## config.mk

```make
export PLATFORM = ihp-sg13g2
export DESIGN_NAME = sat_narrow_stream
export DESIGN_NICKNAME = d
export VERILOG_FILES = /design/src/rtl/sat_narrow_stream.sv
export SDC_FILE = /design/constraint.sdc
export NUM_CORES = 1
export LEC_CHECK = 0
export ABC_CLOCK_PERIOD_IN_PS = 1100
export BUFFER_PORTS_ARGS = -buffer_cell sg13g2_buf_2
export CELL_PAD_IN_SITES_DETAIL_PLACEMENT = 1
export CELL_PAD_IN_SITES_GLOBAL_PLACEMENT = 1
export CORE_UTILIZATION = 39
export CTS_CLUSTER_DIAMETER = 80
export DETAILED_ROUTE_END_ITERATION = 10
export HOLD_SLACK_MARGIN = 0.05
export PLACE_DENSITY_LB_ADDON = 0.1
export SLEW_MARGIN = 20
export SYNTH_ARGS = -nofsm -noshare
export SYNTH_HDL_FRONTEND = slang
export SYNTH_SLANG_ARGS = --single-unit
```

## constraint.sdc

```tcl
create_clock -name clk -period 1.1 [get_ports clk]
set_input_delay 0.055 -clock clk [delete_from_list [all_inputs] [get_ports clk]]
set_output_delay 0.055 -clock clk [all_outputs]
set_load 0.005 [all_outputs]
```

## src/rtl/sat_narrow_stream.sv

```systemverilog
// sat_narrow_stream: saturating signed IN_W->OUT_W narrowing stage with a
// 2-entry skid buffer on valid/ready and saturation statistics.
module sat_narrow_stream #(
    parameter int IN_W  = 32,
    parameter int OUT_W = 16,
    parameter int CNT_W = 16
) (
    input  logic             clk,
    input  logic             rst_n,
    input  logic             in_valid,
    output logic             in_ready,
    input  logic [IN_W-1:0]  in_data,
    output logic             out_valid,
    input  logic             out_ready,
    output logic [OUT_W-1:0] out_data,
    output logic             out_sat,
    output logic             sat_sticky,
    output logic [CNT_W-1:0] sat_count,
    input  logic             clr
);
    typedef enum logic [1:0] {EMPTY, ONE, TWO} state_t;

    state_t             r_state, w_next;
    logic               r_in_ready, r_out_valid;
    logic [OUT_W-1:0]   r_main_data, r_skid_data;
    logic               r_main_sat, r_skid_sat;
    logic               r_sticky;
    logic [CNT_W-1:0]   r_cnt;
    logic [IN_W-OUT_W:0] w_hi;
    logic               w_sat, w_acc, w_otx;
    logic [OUT_W-1:0]   w_res;

    // The word fits when every bit from the narrow sign bit upward is the same.
    always_comb begin
        w_hi  = in_data[IN_W-1:OUT_W-1];
        w_sat = !((&w_hi) || !(|w_hi));
        w_res = !w_sat ? in_data[OUT_W-1:0] :
                in_data[IN_W-1] ? {1'b1, {(OUT_W-1){1'b0}}} : {1'b0, {(OUT_W-1){1'b1}}};
        w_acc = in_valid && r_in_ready;
        w_otx = r_out_valid && out_ready;
        w_next = r_state == EMPTY ? (w_acc ? ONE : EMPTY) :
                 r_state == ONE   ? ((w_acc && !w_otx) ? TWO : (!w_acc && w_otx) ? EMPTY : ONE) :
                                    (w_otx ? ONE : TWO);
    end

    always_ff @(posedge clk or negedge rst_n) begin
        if (!rst_n) begin
            r_state     <= EMPTY;
            r_in_ready  <= 1'b1;
            r_out_valid <= 1'b0;
            r_main_data <= '0;
            r_main_sat  <= 1'b0;
            r_skid_data <= '0;
            r_skid_sat  <= 1'b0;
        end else begin
            r_state     <= w_next;
            r_in_ready  <= w_next != TWO;
            r_out_valid <= w_next != EMPTY;
            if ((r_state == EMPTY && w_acc) || (r_state == ONE && w_acc && w_otx)) begin
                r_main_data <= w_res;
                r_main_sat  <= w_sat;
            end else if (r_state == TWO && w_otx) begin
                r_main_data <= r_skid_data;
                r_main_sat  <= r_skid_sat;
            end
            if (r_state == ONE && w_acc && !w_otx) begin
                r_skid_data <= w_res;
                r_skid_sat  <= w_sat;
            end
        end
    end

    // A saturating accept in the same cycle as clr counts as the first event after the clear.
    always_ff @(posedge clk or negedge rst_n) begin
        if (!rst_n) begin
            r_cnt    <= '0;
            r_sticky <= 1'b0;
        end else if (clr) begin
            r_cnt    <= (w_acc && w_sat) ? CNT_W'(1) : '0;
            r_sticky <= w_acc && w_sat;
        end else if (w_acc && w_sat) begin
            r_cnt    <= (&r_cnt) ? r_cnt : r_cnt + 1'b1;
            r_sticky <= 1'b1;
        end
    end

    assign in_ready   = r_in_ready;
    assign out_valid  = r_out_valid;
    assign out_data   = r_main_data;
    assign out_sat    = r_main_sat;
    assign sat_sticky = r_sticky;
    assign sat_count  = r_cnt;
endmodule

```

======== After elaboration in Yosys (flattened, before gate mapping) ========
Cells that the tools add are included.
word-level totals
  word-level logic and storage cells ...... 56
  register bits after elaboration ......... 55
cells by class
  reductions and logical operators ........ 24
  muxes and demuxes ....................... 18
  equal/unequal tests ..................... 4
  add/subtract/negate cells ............... 1
operators with widths
  kind                     number
  $mux W16                 7
  $reduce_and A17 Y1       1
  $reduce_or A17 Y1        1
  $add A16 B1 Y16 const B  1
  $reduce_and A16 Y1       1
  $logic_and A1 B1 Y1      10
  $mux W2                  4
  $mux W1                  7
  $reduce_bool A2 Y1       3
  $logic_not A1 Y1         4
  $ne A2 B2 Y1 const B     2
  $eq A2 B1 Y1 const B     1
  $eq A2 B2 Y1 const B     1
  $logic_not A2 Y1         1
  $logic_or A1 B1 Y1       2
  $reduce_and A2 Y1        1

======== Longest topological paths before layout ========
Gate-level depths: netlist of the first run.
  depth in word-level cells ............... 8
  mapped depth ............................ 8
  depth with buffers taken out ............ 5

======== Worst setup path before layout of the first run ========
No wires, ideal clock.
  path kind ............................... reg2reg
  start ................................... register r_cnt[9], in the netlist sat_count[9]
  end ..................................... register r_cnt[1], in the netlist sat_count[1]
  slack ................................... -35 ps
  required time ........................... 982 ps
  path buffers ............................ 0
  cell stages (with the launch flop) ...... 6
  arrival ................................. 1,017 ps
  path through ............................ dfrbpq_1 > and4_1 > and2_2 > nand4_1 > and4_1 > mux2_1
between the ends
  word-level cells in the longest chain between the ends .. 3
RTL lines
  what                                RTL line  RTL
  start, declared                     28        logic [CNT_W-1:0] r_cnt;
  start signal, assigned              79        r_cnt <= (w_acc && w_sat) ? CNT_W'(1) : '0;
  start signal, assigned              82        r_cnt <= (&r_cnt) ? r_cnt : r_cnt + 1'b1;
  $reduce_and A16 Y1                  82
  $ne A2 B2 Y1 (no source line)       -
  $reduce_and A2 Y1 (no source line)  -
No other way between the ends.
A chain may end at the register's enable or synchronous reset.

======== Final worst setup path of the first run ========
  start ................................... register r_cnt[3], in the netlist sat_count[3]
  end ..................................... register r_cnt[13], in the netlist sat_count[13]
between the ends
  word-level cells in the longest chain between the ends .. 4
RTL lines
  what             RTL line  RTL
  $add A16 B1 Y16  82
  $mux W16         82
  $mux W16         81        end else if (w_acc && w_sat) begin
  $mux W16         78        end else if (clr) begin
Several ways; a longest one is shown, not always the timed one. The select of a mux whose other input is x is not followed.

==> results.json, run 1 <==
{
  "final-max-slew-violation-count": 0,
  "yosysWarnings": 1,
  "numCtsBuffers": 9,
  "p_total_mw": 6.23,
  "yosysTopAreaCellShare": 0.516,
  "cp_cell_sequence": "nand4_1, buf_1, or2_1, buf_2, nor4_2, a21o_1, a21oi_1",
  "hp-class": "in -> async",
  "detail_route.drc_violations": 0,
  "clock_sinks": 55,
  "synth_nets": 358,
  "worstSetupStartpointType": "register",
  "clkLatencyLatePin_ns": 0.24,
  "crit_cells": 7,
  "cts_max_path_buffers": 2,
  "drive_gt1_frac": 0.305,
  "critical-path-max-stage-delay_ns": 0.20,
  "setup.worst_path.end": "sat_count[13]$_DFFE_PN0P_",
  "cts_max_level": 3,
  "fill_cells": 894,
  "diodes": 0,
  "rsz0062_at_grt": "yes",
  "clkTransAtPathRegs_ns": 0.05,
  "setup_viol": 16,
  "worstPathRequired_ns": 1.22,
  "relSlewSlack": 0.904,
  "reg2reg_to": "sat_count[13]$_DFFE_PN0P_",
  "firstDrtPassIters": 4,
  "num_rows": 30,
  "die-width_um": 151,
  "violations": "negative setup slack",
  "drv_fanout": 0,
  "drt_iter0_markers": 154,
  "crit_type": "reg -> reg",
  "layout.nets": 537,
  "outcome": "finished, violations left",
  "viasPerCell": 5.86,
  "drt.antenna.violating_nets": 0,
  "synthTopCellsByCount": "dfrbpq_1, nand3_1, a21oi_1, nand4_1, inv_1",
  "vias": 2960,
  "cp_num_buf_inv": 2,
  "area_delta_synth_final_pct": 39.6,
  "synth_top_area_cell": "dfrbpq_1",
  "dominantRegCellSynth": "dfrbpq_1",
  "power.density_mw_per_mm2": 854,
  "core_area_mm2": 0.0131,
  "pin_count": 73,
  "wl_um": 13300,
  "io_buffers": 72,
  "critPathLaunch": "sat_count[3]$_DFFE_PN0P_",
  "cts_root_buf": "buf_4",
  "die-area_mm2": 0.0227,
  "seq_area_frac_synth": 0.516,
  "synth_comb_area_leader": "simple AND/OR/NAND/NOR gates",
  "synth_compound_area_frac": 0.105,
  "post_synth.cell_area_avg_um2": 16.3,
  "worstMarginPinSlew_ns": 0.240,
  "period_minus_slack_ns": 1.24,
  "fmax_mhz": 808,
  "regToRegStartpoint": "sat_count[3]$_DFFE_PN0P_",
  "clock_skew_ns": 0.00825,
  "track_usage": 0.0797,
  "rrSetupSlack_ns": -0.14,
  "grt_pass1_vias": 3132,
  "gp_congestion": 0.474,
  "synth_cell_types": 28,
  "synth_most_common_cell": "dfrbpq_1",
  "slowest_stage": "dfrbpq_1",
  "synthCells": 321,
  "wl_per_cell_um": 26.3,
  "synth_mux_area_frac": 0.0347,
  "p_leak_nw": 356,
  "cp_top_family": "simple AND/OR/NAND/NOR gates",
  "grt_max_degree": 9,
  "synth-xor-area-share": 0,
  "gr-total-overflow": 0,
  "maxCapViolCount": 0,
  "antenna_found_initial": 0,
  "fin_ws_ns": -0.137,
  "yosys.area_share.simple": 0.284,
  "die_h_um": 151,
  "grt_pass1_wl_um": 20500,
  "ys_ff_latch": 55,
  "synth_area_leaders": "dfrbpq_1, nand3_1, nand4_1",
  "ir_drop_mv": 23.0,
  "taps": 0,
  "holdWs_ns": 0.0652,
  "start_util": 0.400,
  "final-hold-violation-count": 0,
  "cts_tree": "built",
  "path_max_fanout": 4,
  "fin_crit_sh": 1.12,
  "dp_hpwl_um": 9910,
  "r2r_cells": 7,
  "syn_area_mm2": 0.00523,
  "cp-end-kind": "register",
  "cp_data_arrival_time_ns": 1.36
}
## stage by stage
stage                     area [um^2]  TNS [ns]  worst slack [ns]  utilization  instances
after floorplan                  5230  -0.00905          -0.00905            -        321
after global placement           6400    -0.290           -0.0271        0.490        450
after detailed placement         6400     -1.67           -0.0744        0.490        450
after CTS                        6970    -0.331           -0.0519        0.534        491
after global routing             7300     -4.54            -0.230        0.558        505
final                            7300     -1.42            -0.137        0.558        505
## worst min path at each step
| stage | startpoint | to | slack (ns) | cells after the start |
|---|---|---|---|---|
| 6_report | rst_n | r_skid_data[11]$_DFFE_PN0P_ | 0.07 | 1 |
| 3_3_place_gp | in_data[12] | r_skid_data[12]$_DFFE_PN0P_ | 0.24 | 3 |
| 2_1_floorplan | rst_n | in_ready$_DFF_PN1_ | 0.15 | 0 |
| 4_1_cts | clr | sat_sticky$_DFFE_PN0P_ | 0.05 | 3 |
| 5_1_grt | rst_n | r_skid_data[15]$_DFFE_PN0P_ | 0.06 | 1 |
| 3_5_place_dp | in_data[14] | r_skid_data[14]$_DFFE_PN0P_ | 0.25 | 3 |
## cell usage in the layout (no fill, tap or decap), types with 5 or more instances in the layout
master,synthesis,layout
nand3_1,31,31
nand4_1,25,25
dfrbpq_1,55,48
inv_1,24,25
o21ai_1,19,19
dlygate4sd3_1,0,17
buf_4,1,21
buf_8,0,5
nor2_1,14,12
nand2_1,21,21
a21o_1,6,6
mux2_1,10,10
buf_2,6,90
nand3b_1,15,15
a21oi_2,0,18
buf_1,16,72
nor2b_1,12,11
dfrbpq_2,0,7
a21oi_1,29,11
## layout make-up
cell class / count / area [um^2] / area share
flip-flops and latches: 55 / 2710 / 0.371
multi-input cells: 219 / 2370 / 0.325
repair buffers: 191 / 1910 / 0.262
clock buffers: 15 / 174 / 0.0239
inverters: 24 / 131 / 0.0179
clock inverters: 1 / 5.44 / 0.000746
## kinds of logic after synthesis
family	count (synthesis)
and+or+nand+nor	152
AOI/OAI and AO/OA	57
DFF	55
buffers and inverters	47
muxes	10
## timing repair
| action | CTS | global route |
|---|---|---|
| hold buffers | 16 | 1 |
| cloned | 0 | 0 |
| setup buffers | 10 | 14 |
| gates resized for setup | 6 | 40 |
| pin swaps | 21 | 19 |
| endpoints found under the setup margin | 37 | 50 |
| endpoints found under the hold margin | 20 | 1 |
## report_power, final
group          total, mW  switching [mW]  internal, mW
Clock              0.808           0.442         0.366
Combinational       1.59           0.763         0.823
Sequential          3.83           0.243          3.59
## sequential cells by signal (all words and copies together) (netlist names)
register and cells:
in_ready 1, sat_count 16, out_sat 1, r_state 2
out_data 16, sat_sticky 1, r_skid_sat 1, r_skid_data 16
out_valid 1
## metal layers
metal / vias to the layer above / wire [um] / global-route usage
Metal1: 1543 / - / -
Metal2: 1389 / 8310 / 0.227
Metal3: 28 / 4830 / 0.105
Metal4: 0 / 132 / 0.00122
Metal5: - / 0 / 0
Note: power is estimated with default switching activity, not from simulation.
==> inputs of run 2 (changes only) <==
Settings changed: ABC_CLOCK_PERIOD_IN_PS 1100 to 1200, CORE_MARGIN set to 24, CORE_UTILIZATION 39 to 43.
Clock period 1.1 ns to 1.2 ns, I/O delays scaled along.
==> results.json, run 2 (synthesis gave the netlist of run 1 again) <==
{
  "outcome": "finished, final reports clean",
  "cp_num_buf_inv": 1,
  "drive_gt1_frac": 0.248,
  "layout.nets": 502,
  "setup_viol": 0,
  "cp_common_cell": "nand4_1",
  "clock_skew_ns": 0.00777,
  "detail_route.drc_violations": 0,
  "dp_hpwl_um": 10000,
  "slowest_stage": "dfrbpq_1",
  "diodes": 0,
  "p_total_mw": 5.42,
  "layout_commonest_cell": "buf_2",
  "firstDrtPassIters": 4,
  "pin_count": 73,
  "die-width_um": 158,
  "cp_data_arrival_time_ns": 1.25,
  "critPathLaunch": "sat_count[6]$_DFFE_PN0P_",
  "grt.metal4_usage": 0.000185,
  "cp-end-kind": "register",
  "clkLatencyLatePin_ns": 0.23,
  "cts_max_level": 3,
  "rsz0062_at_grt": "yes",
  "clock_sinks": 55,
  "area_delta_synth_final_pct": 29.7,
  "comb_power_share": 0.233,
  "cp_cell_sequence": "nand4_1, buf_2, or2_1, nor2_1, nand4_1, mux2_1",
  "hp-class": "in -> reg",
  "layoutNonFillerInstCount": 464,
  "ir_drop_mv": 10.8,
  "clkPwrFrac": 0.122,
  "swShare": 0.228,
  "period_minus_slack_ns": 1.14,
  "top_usage_layer": "Metal2",
  "fmax_mhz": 879,
  "num_rows": 28,
  "hold_depth": 4,
  "path_max_fanout": 4,
  "worstMarginPinSlew_ns": 0.294,
  "die_h_um": 158,
  "cp_top_family": "simple AND/OR/NAND/NOR gates",
  "wl_per_cell_um": 27.4,
  "antenna_found_initial": 0,
  "crit_type": "reg -> reg",
  "core_area_mm2": 0.0116,
  "start_util": 0.449,
  "use_metal3": 0.0975,
  "grt_max_degree": 9,
  "io_buffers": 72,
  "p_leak_nw": 300,
  "place_area_mm2": 0.00628,
  "post-place-ws_ns": -0.00764,
  "relSlewSlack": 0.883,
  "crit_cells": 6,
  "maxCapViolCount": 0,
  "grt_pass1_wl_um": 19700,
  "p_int_mw": 4.18,
  "cts_max_path_buffers": 2,
  "regToRegStartpoint": "sat_count[6]$_DFFE_PN0P_",
  "worstPathRequired_ns": 1.31,
  "pwr-share-seq": 0.645,
  "drv_fanout": 0,
  "vias": 2776,
  "final_cell_mix": "buf_2, dfrbpq_1, buf_1",
  "r2r_cells": 6,
  "dp.cells": 433,
  "taps": 0,
  "gp_congestion": 0.481,
  "viasPerCell": 5.98,
  "wl_um": 12700,
  "drt.antenna.violating_nets": 0,
  "p_switching_mw": 1.24,
  "grt_pass1_vias": 2989,
  "cts_tree": "built",
  "grt_util_metal2": 0.194,
  "hold_start": "out_ready",
  "final-hold-violation-count": 0,
  "final-max-slew-violation-count": 0,
  "numCtsBuffers": 9,
  "worstSetupStartpointType": "register",
  "power.density_mw_per_mm2": 799,
  "clkTransAtPathRegs_ns": 0.05,
  "fin_ws_ns": 0.0625,
  "gr-total-overflow": 0,
  "critical-path-max-stage-delay_ns": 0.20,
  "finalSetupTns_ns": 0,
  "die-area_mm2": 0.0250,
  "fin_crit_sh": 0.948,
  "cts_root_buf": "buf_4",
  "track_usage": 0.0700,
  "fin_area_mm2": 0.00678,
  "drt_iter0_markers": 147
}
## run 2: cell types whose count changed in the layout (fill, tap and decap cells not counted), sizes merged
cell	change
buf	-42
dlygate4sd3	+1
## run 2: layout make-up
cell class	instances	area, um^2
Clock buffer	9	131
Clock inverter	1	5.44
Fill cell	784	4860
Inverter	24	131
Multi-Input combinational cell	219	2260
Sequential cell	55	2690
Timing Repair Buffer	156	1560
## run 2: power groups by stage
stage	Combinational [mW]	Sequential [mW]	Clock (mW)
floorplan	0.601	3.49	0
global placement	1.19	3.51	0
detailed placement	1.22	3.52	0
CTS	1.26	3.49	0.690
global route	1.42	3.55	0.750
finish	1.26	3.50	0.661
## run 2: metal layers
metal   vias up  routed length, um
Metal1     1465                  -
Metal2     1278               7510
Metal3       33               5050
Metal4        0                160
Metal5        -                  0
## run 2: stage by stage
| step | util | hold WS, ns |
|---|---|---|
| after floorplan | - | 0.157 |
| after global placement | 0.540 | 0.226 |
| after detailed placement | 0.540 | 0.233 |
| after CTS | 0.577 | 0.154 |
| after global routing | 0.583 | 0.157 |
| final | 0.583 | 0.147 |
## run 2: tightest hold or removal path: cells and delay by family
family / cells / cell delay [ns]
buffers and inverters: 1 / 0.07
and+or+nand+nor: 2 / 0.11
AOI/OAI and AO/OA: 1 / 0.08
## run 2: final timing paths
kind | end | slack, ns
min reg2reg | r_skid_data[15]$_DFFE_PN0P_ | 0.29
max reg2reg | sat_count[9]$_DFFE_PN0P_ | 0.06
max in group asynchronous | r_skid_data[9]$_DFFE_PN0P_ | 0.33
max | sat_count[9]$_DFFE_PN0P_ | 0.06
min in group asynchronous | sat_count[15]$_DFFE_PN0P_ | 0.41
min | out_valid$_DFF_PN0_ | 0.15
## run 2: repair_timing
item	in CTS	in global routing
gates resized for setup	0	9
setup buffers	0	3
hold buffers	18	0
hold endpoints to repair	22	0
endpoints found under the setup margin	0	44
==> inputs of run 3 (changes only) <==
--- a/config.mk
+++ b/config.mk
@@ -17,2 +17,3 @@
 export PLACE_DENSITY_LB_ADDON = 0.1
+export SKIP_CTS_REPAIR_TIMING = 1
 export SLEW_MARGIN = 20
==> constraint.sdc (replaced) <==
create_clock -name clk -period 1.2 [get_ports clk]
set_input_delay 0.18 -clock clk [delete_from_list [all_inputs] [get_ports clk]]
set_output_delay 0.18 -clock clk [all_outputs]
set_load 0.005 [all_outputs]
==> results.json, run 3 (synthesis gave the netlist of run 1 again) <==
{
  "outcome": "finished, final reports clean",
  "die-width_um": 158,
  "highest_layer": "Metal4",
  "cp-end-kind": "register",
  "seq_area_mm2": 0.00270,
  "r2r_cells": 6,
  "post-place-ws_ns": -0.0573,
  "numCtsBuffers": 9,
  "core_area_mm2": 0.0116,
  "setup_viol": 0,
  "rrSetupSlack_ns": 0.05,
  "reg2reg_to": "sat_count[15]$_DFFE_PN0P_",
  "dp_hpwl_um": 10000,
  "p_total_mw": 5.37,
  "critical-path-max-stage-delay_ns": 0.19,
  "taps": 0,
  "metal2_length_um": 7130,
  "drt_iter0_markers": 148,
  "diodes": 0,
  "relSlewSlack": 0.902,
  "fill_cells": 819,
  "hold_depth": 3,
  "period_minus_slack_ns": 1.15,
  "hp-class": "in -> reg",
  "grt_max_degree": 9,
  "final-max-slew-violation-count": 0,
  "cp_data_arrival_time_ns": 1.25,
  "p_leak_nw": 304,
  "power.density_mw_per_mm2": 818,
  "drive_gt1_frac": 0.249,
  "whs_endpoint": "r_skid_data[12]$_DFFE_PN0P_",
  "viasPerCell": 5.99,
  "start_util": 0.449,
  "worstMarginPinSlew_ns": 0.246,
  "clkTransAtPathRegs_ns": 0.05,
  "layoutNonFillerInstCount": 457,
  "clock_sinks": 55,
  "clkLatencyLatePin_ns": 0.23,
  "cts_tree": "built",
  "slowest_stage": "dfrbpq_1",
  "fin_ws_ns": 0.0511,
  "final-hold-violation-count": 0,
  "holdWs_ns": 0.131,
  "multi_input_area_mm2": 0.00227,
  "path_max_fanout": 3,
  "grt_pass1_vias": 2967,
  "die-area_mm2": 0.0250,
  "io_buffers": 72,
  "cts_max_path_buffers": 2,
  "ir_drop_mv": 7.18,
  "layout.nets": 495,
  "grt_pass1_wl_um": 19400,
  "wl_metal3_um": 5060,
  "area_delta_synth_final_pct": 25.6,
  "maxCapViolCount": 0,
  "cts_root_buf": "buf_4",
  "die_h_um": 158,
  "gp_congestion": 0.480,
  "drt.antenna.violating_nets": 0,
  "regToRegStartpoint": "sat_count[7]$_DFFE_PN0P_",
  "wl_um": 12400,
  "dr_wl_metal4_um": 186,
  "cp_cell_sequence": "and4_1, nand3_1, buf_1, nor4_1, nand3_1, a21oi_1",
  "worstPathRequired_ns": 1.30,
  "cts_max_level": 3,
  "fin_crit_sh": 0.957,
  "layout_commonest_cell": "buf_2",
  "drv_fanout": 0,
  "firstDrtPassIters": 4,
  "detail_route.drc_violations": 0,
  "track_usage": 0.0686,
  "dp.cells": 443,
  "num_rows": 28,
  "pin_count": 73,
  "final_cell_mix": "buf_2, buf_1, dfrbpq_1",
  "worstSetupStartpointType": "register",
  "vias": 2739,
  "hold_start": "in_data[12]",
  "gr-total-overflow": 0,
  "cp_common_cell": "nand3_1",
  "antenna_found_initial": 0,
  "clock_skew_ns": 0.00543,
  "fmax_mhz": 870,
  "wl_per_cell_um": 27.1,
  "crit_type": "reg -> reg"
}
-- run 3: cell types whose count changed in the layout (fill, tap and decap cells not counted) --
cell,before,now
nor4_1,4,3
buf_2,86,83
dfrbpq_2,0,1
nor4_2,1,2
buf_1,42,56
buf_8,4,3
dfrbpq_1,55,54
buf_4,15,16
dlygate4sd3_1,18,0
-- run 3: final cells by class --
class                           count  share of cell area
Sequential cell                    55               0.411
Multi-Input combinational cell    219               0.345
Timing Repair Buffer              149               0.203
Clock buffer                        9              0.0199
Inverter                           24              0.0199
Clock inverter                      1            0.000830
-- run 3: routing by layer --
metal | vias up | GRT usage
Metal5 | - | 0
Metal4 | 0 | 0
Metal3 | 35 | 0.0981
Metal2 | 1253 | 0.187
Metal1 | 1451 | -
-- run 3: worst max path at each step --
stage / slack, ns / depth (start not counted) / endpoint / from
floorplan: 0.07 / 5 / sat_count[1]$_DFFE_PN0P_ / sat_count[9]$_DFFE_PN0P_
global placement: -0.02 / 9 / sat_count[6]$_DFFE_PN0P_ / in_data[25]
detailed placement: -0.06 / 8 / r_skid_data[10]$_DFFE_PN0P_ / in_data[22]
CTS: 0.007 / 5 / sat_count[13]$_DFFE_PN0P_ / sat_count[10]$_DFFE_PN0P_
global route: -0.03 / 6 / sat_count[15]$_DFFE_PN0P_ / sat_count[7]$_DFFE_PN0P_
finish: 0.05 / 6 / sat_count[15]$_DFFE_PN0P_ / sat_count[7]$_DFFE_PN0P_
-- run 3: through the flow --
stage / utilization / cell area, um^2 / setup TNS, ns
detailed placement: 0.545 / 6340 / -0.828
floorplan: - / 5230 / 0
CTS: 0.557 / 6480 / 0
finish: 0.564 / 6560 / 0
global route: 0.564 / 6560 / -0.0345
global placement: 0.545 / 6340 / -0.150
-- run 3: power breakdown --
group / internal (mW) / switching, mW / total, mW
Sequential: 3.28 / 0.203 / 3.49
Clock: 0.280 / 0.392 / 0.672
Combinational: 0.589 / 0.619 / 1.21
-- run 3: critical path, delay by kind of cell (launching register included) --
| family | cells | cell delay [ns] |
|---|---|---|
| AND/OR/NAND/NOR | 4 | 0.62 |
| flip-flops | 1 | 0.19 |
| buffers and inverters | 1 | 0.11 |
| AO/OA/AOI/OAI | 1 | 0.10 |
